--- src/rtl/serial_pkg.sv ---
// Shared definitions for the serial pattern generator and the consecutive-ones detectors.
package serial_pkg;

    typedef enum logic [1:0] {
        IDLE  = 2'b00,
        SHIFT = 2'b01,
        GAP   = 2'b10
    } state_e;

    localparam logic [1:0] RUN_MAX = 2'd3;

    // Saturating consecutive-ones update for one incoming bit.
    function automatic logic [1:0] run_next(input logic [1:0] run, input logic bit_v);
        logic [1:0] nxt;
        if (!bit_v) begin
            nxt = 2'd0;
        end else if (run == RUN_MAX) begin
            nxt = RUN_MAX;
        end else begin
            nxt = run + 2'd1;
        end
        return nxt;
    endfunction

endpackage

--- src/rtl/ones_run_tracker.sv ---
// Saturating count of consecutive ones on a serial stream, fed with the bit about to be registered.
module ones_run_tracker
    import serial_pkg::*;
(
    input  logic       clk,
    input  logic       rstn,
    input  logic       bit_i,
    output logic [1:0] run_o,
    output logic       run_hit_o
);

    logic [1:0] run_q;
    logic [1:0] run_d;

    // Next run length from the incoming bit.
    always_comb begin
        run_d = run_next(run_q, bit_i);
    end

    // Run length register.
    always_ff @(posedge clk or negedge rstn) begin
        if (!rstn) begin
            run_q <= 2'd0;
        end else begin
            run_q <= run_d;
        end
    end

    assign run_o     = run_q;
    assign run_hit_o = (run_q == RUN_MAX);

endmodule

--- src/rtl/serial_pattern_gen.sv ---
// MSB-first serial transmitter with valid/ready word input, programmable zero gap and ones-run tracking.
module serial_pattern_gen
    import serial_pkg::*;
#(
    parameter int WIDTH      = 8,
    parameter int GAP_CYCLES = 1
) (
    input  logic             clk,
    input  logic             rstn,
    input  logic [WIDTH-1:0] data_in,
    input  logic             valid_in,
    output logic             ready_out,
    output logic             x_out,
    output logic             busy,
    output logic             word_done,
    output logic [1:0]       ones_run,
    output logic             run_hit
);

    localparam int BW = $clog2(WIDTH);
    localparam int GW = (GAP_CYCLES > 0) ? $clog2(GAP_CYCLES + 1) : 1;
    localparam logic [BW-1:0] BIT_LAST = BW'(WIDTH - 1);
    localparam logic [GW-1:0] GAP_LAST = (GAP_CYCLES > 0) ? GW'(GAP_CYCLES - 1) : GW'(0);

    state_e            state_q, state_d;
    logic [WIDTH-1:0]  shreg_q, shreg_d;
    logic [BW-1:0]     bit_cnt_q, bit_cnt_d;
    logic [GW-1:0]     gap_cnt_q, gap_cnt_d;
    logic              x_q, x_d;
    logic              done_q, done_d;
    logic              ready_s;
    logic              accept_s;

    // Seamless mode also opens the handshake during the last bit of a word.
    assign ready_s  = (state_q == IDLE) ||
                      ((GAP_CYCLES == 0) && (state_q == SHIFT) && (bit_cnt_q == BIT_LAST));
    assign accept_s = valid_in && ready_s;

    // Next-state, shifter and counter logic.
    always_comb begin
        state_d   = state_q;
        shreg_d   = shreg_q;
        bit_cnt_d = bit_cnt_q;
        gap_cnt_d = gap_cnt_q;
        x_d       = 1'b0;
        done_d    = 1'b0;
        case (state_q)
            IDLE: begin
                if (accept_s) begin
                    shreg_d   = data_in;
                    bit_cnt_d = BW'(0);
                    x_d       = data_in[WIDTH-1];
                    state_d   = SHIFT;
                end else begin
                    state_d = IDLE;
                end
            end
            SHIFT: begin
                if (bit_cnt_q == BIT_LAST) begin
                    done_d = 1'b1;
                    if (accept_s) begin
                        shreg_d   = data_in;
                        bit_cnt_d = BW'(0);
                        x_d       = data_in[WIDTH-1];
                        state_d   = SHIFT;
                    end else if (GAP_CYCLES > 0) begin
                        gap_cnt_d = GW'(0);
                        state_d   = GAP;
                    end else begin
                        state_d = IDLE;
                    end
                end else begin
                    shreg_d   = {shreg_q[WIDTH-2:0], 1'b0};
                    bit_cnt_d = bit_cnt_q + BW'(1);
                    x_d       = shreg_q[WIDTH-2];
                end
            end
            GAP: begin
                if (gap_cnt_q == GAP_LAST) begin
                    gap_cnt_d = GW'(0);
                    state_d   = IDLE;
                end else begin
                    gap_cnt_d = gap_cnt_q + GW'(1);
                end
            end
            default: begin
                state_d = IDLE;
            end
        endcase
    end

    // State, datapath and output registers.
    always_ff @(posedge clk or negedge rstn) begin
        if (!rstn) begin
            state_q   <= IDLE;
            shreg_q   <= {WIDTH{1'b0}};
            bit_cnt_q <= BW'(0);
            gap_cnt_q <= GW'(0);
            x_q       <= 1'b0;
            done_q    <= 1'b0;
        end else begin
            state_q   <= state_d;
            shreg_q   <= shreg_d;
            bit_cnt_q <= bit_cnt_d;
            gap_cnt_q <= gap_cnt_d;
            x_q       <= x_d;
            done_q    <= done_d;
        end
    end

    ones_run_tracker u_run (
        .clk       (clk),
        .rstn      (rstn),
        .bit_i     (x_d),
        .run_o     (ones_run),
        .run_hit_o (run_hit)
    );

    assign ready_out = ready_s;
    assign x_out     = x_q;
    assign busy      = (state_q != IDLE);
    assign word_done = done_q;

endmodule

--- config.mk ---
export PLATFORM = asap7
export DESIGN_NAME = serial_pattern_gen
export DESIGN_NICKNAME = d
export VERILOG_FILES = /design/src/rtl/serial_pkg.sv /design/src/rtl/ones_run_tracker.sv /design/src/rtl/serial_pattern_gen.sv
export SDC_FILE = /design/constraint.sdc
export NUM_CORES = 1
export LEC_CHECK = 0
export BUFFER_PORTS_ARGS = -buffer_cell BUFx2_ASAP7_75t_R
export CORE_ASPECT_RATIO = 0.7
export CORE_MARGIN = 1
export CORE_UTILIZATION = 55
export CORNER = WC
export CTS_CLUSTER_DIAMETER = 40
export DETAILED_ROUTE_END_ITERATION = 8
export HOLD_SLACK_MARGIN = 3.0
export PLACE_DENSITY = 0.8
export SYNTH_ARGS = -nofsm -noshare
export SYNTH_HDL_FRONTEND = slang
export SYNTH_HIERARCHICAL = 1
export SYNTH_MINIMUM_KEEP_SIZE = 0
export SYNTH_SLANG_ARGS = --single-unit
--- constraint.sdc ---
# times in ps, capacitances in fF
create_clock -name clk -period 811 [get_ports clk]
set_clock_uncertainty 5 [all_clocks]
set_input_delay 40.55 -clock clk [delete_from_list [all_inputs] [get_ports clk]]
set_output_delay 40.55 -clock clk [all_outputs]
set_load 1 [all_outputs]
==> reports/qor.yml, run 1 <==
grt_overflow: 0
syn_area_um2: 12.86
rsz0062_at_grt: "no"
synth_cells: 88
status: "finished clean"
num_vias: 866
max_freq_mhz: 2265
worst_ir_drop_vdd_uv: 2754
critPathArrivalTime_ps: 475
period_share_pct: 54.44
setup_slack_ps: 369.5
holdWs_ps: 9.142
max_slew_margin_pct: 24.75
dieArea_um2: 47.02
grt_max_degree: 17
hold_class: "in -> reg"
cp.required_ps: 844
h-tree-depth: 1
clk_latency_ps: 64
tightest_slew_ps: 240.8
finalWirelength_um: 211
ys_top_cells_by_area: "DFFASRHQNx1 (47%), INVx1 (5.1%), AND4x1 (4.8%), AO21x1 (4.8%), OA21x2 (4.8%)"
synth_top_area_share_pct: 47.17
synth_top_area_cell: "DFFASRHQNx1"
die_w_um: 7.779
setup_violations: 0
ys_ff_latch: 16
powerDensity_mw_per_mm2: 6114
timing.final.max_slew_violations: 0
synthDistinctLibCells: 28
start_util_pct: 59.44
first_pass_iters: 3
dieHeight_um: 6.045
maxCapViolCount: 0
total_power_mw: 0.09467
cts_sinks: 16
gr-usage-all-layers_pct: 6.334
clock_path_buffers: 2
yosys_warnings: 33
antenna_cells: 0
rows: 14
viasPerCell: 5.773
wire_per_inst_um: 1.407
path_clk_slew_ps: 44
drc_errors: 0
hold_violations: 0
gp_congestion: 0.4910
io_buffers: 17
setup_tns_ps: 0
pre_cts_ws_ps: 378.1
fin_nets: 134
cellLeakagePower_nw: 132.5
drt-initial-drc-count: 23
ant_nets: 0
critical_path_class: "reg -> reg"
ios: 18
syn_avg_cell_area_um2: 0.1461
ys_seq_area_share_pct: 47.17
cts_setup_buffers: 0
fp.coreArea_um2: 21.64
drive_above_1_share_pct: 34.43
clockRootBuffer: "BUFx2"
dp_hpwl_um: 165.9
fin_crit_ps: 441.5
grt_pass1_wl_um: 364
worst_setup_path_start_kind: "register"
cts_tree: "done"
worst_setup_path_end_kind: "register"
grt_pass1_vias: 817
cts_buffers: 3
syn_to_final_growth_pct: 20.40
crit_fanout: 14
-- metal layers --
metal	GRT usage (%)	vias to the layer above	wire length [um]
M1	-	344	-
M3	11.19	59	93
M7	0	-	0
M6	0	0	0
M5	1.547	0	6
M4	3.597	8	26
M2	14.92	455	84
-- layout make-up --
type                            instances  area, um2
Tap cell                               28     0.8165
Multi-Input combinational cell         44      4.855
Fill cell                             125      6.153
Inverter                               19     0.9769
Tie cell                               16     0.6998
Sequential cell                        16      6.065
Clock buffer                            4     0.3937
Timing Repair Buffer                   23      1.677
-- flip-flops by register name (all words and copies together) (netlist names) --
name	flops
shreg_q	7
bit_cnt_q	3
state_q	2
u_run/run_o	2
word_done	1
x_out	1
-- worst paths after layout --
check / startpoint / to / slack (ps) / depth (start not counted)
worst max-delay path: state_q[0]$_DFFE_PN0P_ / u_run/run_o[0]$_DFF_PN0_ / 370 / 4
worst min-delay path: data_in[7] / x_out$_DFF_PN0_ / 9 / 2
worst max register to register: state_q[0]$_DFFE_PN0P_ / u_run/run_o[0]$_DFF_PN0_ / 370 / 4
worst min register to register: shreg_q[6]$_DFFE_PN0P_ / x_out$_DFF_PN0_ / 101 / 2
max in group asynchronous: rstn / shreg_q[4]$_DFFE_PN0P_ / 748 / 3
min in group asynchronous: rstn / state_q[0]$_DFFE_PN0P_ / 18 / 3
-- metrics by stage --
stage,cell area [um2],std cells,util (%)
2_1_floorplan,13.47,102,-
3_3_place_gp,14.65,140,67.72
3_5_place_dp,14.65,140,67.72
4_1_cts,15.27,147,70.55
5_1_grt,15.48,150,71.56
6_report,15.48,150,71.56
-- Yosys cell counts (all sizes together) --
cell type / count
INV: 19
DFFASRHQN: 16
AO21: 7
BUF: 7
AND4: 6
OA21: 6
AND3: 4
NAND2: 4
OR4: 4
AO221: 3
NOR2: 3
TIEHI: 2
AO32: 1
NAND3: 1
NOR3: 1
OA211: 1
OA31: 1
OAI22: 1
OR3: 1
-- layout by cell type (no fill, tap or decap), types with 3 or more instances in the layout --
| master | count |
|---|---|
| TIEHIx1 | 16 |
| NAND2x1 | 3 |
| NOR2x1 | 3 |
| AND3x1 | 3 |
| DFFASRHQNx1 | 16 |
| OR4x1 | 4 |
| INVx1 | 15 |
| BUFx2 | 26 |
| AO21x1 | 7 |
| AO221x1 | 3 |
| AND4x1 | 6 |
| OA21x2 | 6 |
-- cell families (layout without fill, tap and decap cells) --
logic type,Yosys count,after routing,synth area share (%)
buffers and inverters,26,46,14.40
AND/OR/NAND/NOR,24,24,20.18
flip-flops,16,16,47.17
other,2,16,0.6803
AO/OA/AOI/OAI,20,20,17.57
-- critical path, cell delays in order, from the launching register on --
cell	delay, ps
DFFASRHQNx1	177
INVx1	69
AND3x2	71
AO32x1	55
OA21x2	37
-- report_power, final --
group	leakage, nW	internal, mW	total (mW)	switching [mW]
combinational	90.0	0.0246	0.0439	0.0193
clock	6.13	0.00620	0.0119	0.00572
sequential	36.4	0.0289	0.0388	0.00982
total	133	0.0597	0.0947	0.0348
-- repair_timing --
action / CTS / global route
hold buffers: 3 / 3
endpoints found under the hold margin: 17 / 3
gates resized for setup: 0 / 0
Note: power is estimated with default switching activity, not from simulation.
==> inputs of run 2 (changes only) <==
ABC_AREA = 1   (was not set)
CORE_UTILIZATION = 49   (was 55)
PLACE_DENSITY = 0.76   (was 0.8)
clock period = 405 ps   (was 811 ps; I/O delays follow)
==> run 2 against run 1 <==
Highest routed layer unchanged. Synthesized cell count increased by 2.3%. Register-to-register slack worse by 340 ps. Setup slack got worse by 340 ps. Critical endpoint is now shreg_q[5]$_DFFE_PN0P_. Final area rose by 7.3%. Critical path depth grew 1. Global-route usage is 0.38 points lower. Via count grew 2.0%. Die area is 6.4% higher. Fmax is 18% higher. First-iteration DRC count fell by 52%.
==> reports/qor.yml, run 2 <==
status: "finished clean"
antenna_cells: 0
clockRootBuffer: "BUFx2"
cpMostUsedCell: "NAND2x1"
worst_setup_path_start_kind: "register"
tightest_slew_ps: 132.4
worst_setup_path_end_kind: "register"
ys_seq_area_share_pct: 48.54
drc_errors: 0
start_util_pct: 51.47
drt-initial-drc-count: 11
crit_fanout: 9
synth_cells: 90
cts_sinks: 16
netlist_top_cells_count: "INVx1 (17), DFFASRHQNx1 (16), NAND2x1 (13), NOR2x1 (9), AOI21x1 (8)"
grt_max_degree: 17
total_power_mw: 0.1958
top_register: "shreg_q"
powerDensity_mw_per_mm2: 11790
synthArstFlopShare_pct: 100.0
top_regs: "shreg_q x7, bit_cnt_q x3"
largest_reg_flops: 7
cp.required_ps: 435
max_slew_margin_pct: 58.62
cellLeakagePower_nw: 144.3
dieArea_um2: 50.02
io_buffers: 17
drive_above_1_share_pct: 36.43
max_stage_delay_ps: 134
h-tree-depth: 1
maxCapViolCount: 0
rows: 15
crit_family: "simple AND/OR/NAND/NOR gates"
critPathArrivalTime_ps: 404
fin_nets: 153
ys_top_cells_by_area: "DFFASRHQNx1 (49%), NAND2x1 (9.1%), AOI21x1 (7.5%), NOR2x1 (6.3%), INVx1 (6.0%)"
path_cells: "NAND2x2 -> NOR2x2 -> AOI21x1 -> NAND2x1 -> NAND2x1"
ys_ff_latch: 16
syn_area_um2: 12.50
grt_pass1_wl_um: 363
synth_most_common_cell: "INVx1"
syn_avg_cell_area_um2: 0.1388
period_share_pct: 92.40
first_pass_iters: 2
viasPerCell: 5.194
worst_ir_drop_vdd_uv: 2510
max_freq_mhz: 2672
cts_buffers: 3
finalWirelength_um: 209
synth_top_area_share_pct: 48.54
setup_violations: 0
cts.repair.resized: 0
synth_top_area_cell: "DFFASRHQNx1"
hold_class: "in -> reg"
hold_violations: 0
num_vias: 883
fp.coreArea_um2: 24.28
synth_flop_cell: "DFFASRHQNx1"
syn_to_final_growth_pct: 32.91
wire_per_inst_um: 1.229
crit_slowest_cell: "DFFASRHQNx1"
cts_tree: "done"
synthDistinctLibCells: 15
fin_util_pct: 68.41
grt_pass1_vias: 853
final_common_cell: "BUFx2"
dp_hpwl_um: 161.2
timing.final.max_slew_violations: 0
final_cell_mix: "BUFx2 (36), INVx1 (17), DFFASRHQNx1 (16), TIEHIx1 (16), NAND2x1 (13)"
place_inst: 156
cts_hold_buffers: 11
placed_area_um2: 15.59
stdcell_area_um2: 16.61
dieHeight_um: 6.225
grt_overflow: 0
clk_latency_ps: 63
gr-usage-all-layers_pct: 5.951
ios: 18
yosys_warnings: 33
die_w_um: 8.035
gp_congestion: 0.4625
critical_path_class: "reg -> reg"
cts_setup_buffers: 0
crit_buf_inv: 0
rsz0062_at_grt: "no"
clock_path_buffers: 2
path_clk_slew_ps: 42
fin_crit_ps: 374.2
fin_cells: 170
setup_tns_ps: 0
ant_nets: 0
-- run 2: logic make-up (layout without fill, tap and decap cells) --
group                  after synthesis  in the layout  share of synthesized area [%]
DFF                                 16             16                          48.54
other                                2             16                         0.7001
AOI/OAI and AO/OA                   17             17                          15.87
buffers and inverters               20             56                          7.818
and+or+nand+nor                     35             35                          27.07
-- run 2: area by class of cell --
class / count / area [um2]
clock buffer: 3 / 0.2187
multi-input combinational: 52 / 5.365
tie: 16 / 0.6998
sequential: 16 / 6.065
timing repair buffer: 33 / 2.406
inverter: 20 / 0.9769
fill: 137 / 7.669
tap: 30 / 0.8748
-- run 2: worst reg2reg max path, stage delays in order, from the launching register on --
cell         delay (ps)
DFFASRHQNx1         134
NAND2x2              48
NOR2x2               27
AOI21x1              70
NAND2x1              35
NAND2x1              27
-- run 2: through the flow --
step                      hold slack (ps)  setup slack [ps]
after floorplan                    -13.00             44.11
after global placement              35.70             45.89
after detailed placement            37.19             41.42
after CTS                           7.578             35.35
after global routing                4.835             16.50
final                               8.022             30.77
-- run 2: power by group --
group	total, mW	internal (mW)	switching [mW]
sequential	0.0719	0.0585	0.0134
combinational	0.107	0.0431	0.0638
clock	0.0168	0.00598	0.0108
-- run 2: per-layer routing --
metal,wire (um),GRT usage [%]
M7,0,0
M6,0,0
M5,11,2.574
M4,17,2.267
M3,99,11.78
M2,80,12.69
-- run 2: worst paths after layout --
kind / to / slack (ps) / cells past startpoint / from
max in group asynchronous: u_run/run_o[1]$_DFF_PN0_ / 339 / 4 / rstn
min reg2reg: shreg_q[1]$_DFFE_PN0P_ / 94 / 3 / shreg_q[0]$_DFFE_PN0P_
min: x_out$_DFF_PN0_ / 8 / 3 / data_in[7]
min in group asynchronous: shreg_q[2]$_DFFE_PN0P_ / 22 / 4 / rstn
max reg2reg: shreg_q[5]$_DFFE_PN0P_ / 31 / 5 / state_q[0]$_DFFE_PN0P_
max: shreg_q[5]$_DFFE_PN0P_ / 31 / 5 / state_q[0]$_DFFE_PN0P_
==> inputs of run 3 (changes only) <==
CORE_ASPECT_RATIO = not set   (was 0.7)
==> run 3 against run 2 <==
Combinational power about the same. Via count up 1.1%. Final area up 3.0%. First-iteration DRC count down 82%. Critical path depth unchanged. Register-to-register slack worse by 5 ps. Global-route usage up 0.20 points. Routed wire length up 6.2%. Critical path type unchanged. Largest cell class unchanged. Highest routed layer unchanged.
==> reports/qor.yml, run 3 (synthesized netlist as in run 2, its figures left out) <==
start_util_pct: 51.19
drive_above_1_share_pct: 37.76
fp.coreArea_um2: 24.41
drc_errors: 0
p_sw_share_pct: 43.70
worst_setup_path_end_kind: "register"
critical_path_class: "reg -> reg"
p_int_mw: 0.1145
period_share_pct: 93.54
grt_pass1_wl_um: 380
setup_tns_ps: 0
rsz0062_at_grt: "no"
cpMostUsedCell: "NAND2x1"
powerDensity_mw_per_mm2: 11910
rows: 18
gr-usage-all-layers_pct: 6.150
setup_slack_ps: 26.18
die_w_um: 7.049
cts_setup_buffers: 0
drt-initial-drc-count: 2
max_slew_margin_pct: 59.46
largest_reg_flops: 7
place_inst: 162
cts_tree: "done"
hold_violations: 0
viasPerCell: 4.989
dieHeight_um: 7.049
cts_hold_buffers: 12
crit_fanout: 9
critPathArrivalTime_ps: 412
max_freq_mhz: 2640
pre_cts_ws_ps: 32.20
clk_latency_ps: 65
dp_hpwl_um: 177.3
power.share.clock_pct: 11.9
ant_nets: 0
cts_buffers: 3
top_register: "shreg_q"
max_stage_delay_ps: 138
timing.final.max_slew_violations: 0
cellLeakagePower_nw: 150.3
h-tree-depth: 1
path_cells: "NAND2x2 -> INVx3 -> AOI21x1 -> NAND2x1 -> NAND2x1"
num_vias: 893
hold_class: "in -> reg"
maxCapViolCount: 0
area.sequential_um2: 6.065
grt_overflow: 0
io_buffers: 17
crit_slowest_cell: "DFFASRHQNx1"
p_sw_mw: 0.08898
first_pass_iters: 3
dieArea_um2: 49.69
worst_setup_path_start_kind: "register"
gp_congestion: 0.4688
clockRootBuffer: "BUFx2"
fin_cells: 179
fin_crit_ps: 378.8
cts.repair.resized: 0
ios: 18
grt_pass1_vias: 916
finalWirelength_um: 222
pwr-share-seq_pct: 35.6
p_comb_share_pct: 52.5
syn_to_final_growth_pct: 36.87
setup_violations: 0
worst_ir_drop_vdd_uv: 5535
path_clk_slew_ps: 43
final_common_cell: "BUFx2"
cts_sinks: 16
final_cell_mix: "BUFx2 (38), INVx1 (17), DFFASRHQNx1 (16), TIEHIx1 (16), NAND2x1 (13)"
fin_nets: 155
r2r_slack_ps: 26
status: "finished clean"
clock_path_buffers: 2
top_regs: "shreg_q x7, bit_cnt_q x3"
wire_per_inst_um: 1.240
fillers: 156
multi_input_area_um2: 5.365
antenna_cells: 0
tightest_slew_ps: 129.7
grt_max_degree: 17
cp.required_ps: 438
run 3: path summary, 6_finish.rpt:
kind | startpoint | to | cells past startpoint
max | state_q[1]$_DFFE_PN0P_ | shreg_q[1]$_DFFE_PN0P_ | 5
min | valid_in | bit_cnt_q[1]$_DFFE_PN0P_ | 4
max reg2reg | state_q[1]$_DFFE_PN0P_ | shreg_q[1]$_DFFE_PN0P_ | 5
min reg2reg | shreg_q[0]$_DFFE_PN0P_ | shreg_q[1]$_DFFE_PN0P_ | 3
max in group asynchronous | rstn | bit_cnt_q[2]$_DFFE_PN0P_ | 4
min in group asynchronous | rstn | x_out$_DFF_PN0_ | 4
run 3: cell type report:
cell class | count | area share (%)
clock buffer | 4 | 2.302
inverter | 20 | 5.712
multi-input combinational | 52 | 31.37
sequential | 16 | 35.46
tap | 36 | 6.138
tie | 16 | 4.092
timing repair buffer | 35 | 14.92
run 3: power by group through the flow:
stage | Sequential (mW) | Clock, mW | Combinational [mW]
5_1_grt | 0.0736 | 0.0259 | 0.113
2_1_floorplan | 0.0717 | 0 | 0.0823
4_1_cts | 0.0725 | 0.0246 | 0.108
3_5_place_dp | 0.0736 | 0 | 0.105
6_report | 0.0725 | 0.0242 | 0.107
3_3_place_gp | 0.0730 | 0 | 0.104
run 3: critical path, delay by kind of cell, from the launching register on:
family | cells | cell delay, ps
simple gates | 3 | 115
buf+inv | 1 | 24
compound gates | 1 | 67
flops | 1 | 138
run 3: through the flow:
step	total power, mW	util [%]	area (um2)	hold WS, ps
final	0.2036	70.07	17.10	17.09
after global routing	0.2127	70.07	17.10	16.24
after CTS	0.2048	69.77	17.03	3.376
after detailed placement	0.1789	64.58	15.76	36.13
after global placement	0.1768	64.58	15.76	36.30
after floorplan	0.1540	-	13.11	-13.00
run 3: routing by layer:
layer | wire length, um | GRT usage, %
M2 | 75 | 11.74
M3 | 118 | 13.07
M4 | 19 | 2.337
M5 | 9 | 2.986
M6 | 0 | 0
M7 | 0 | 0
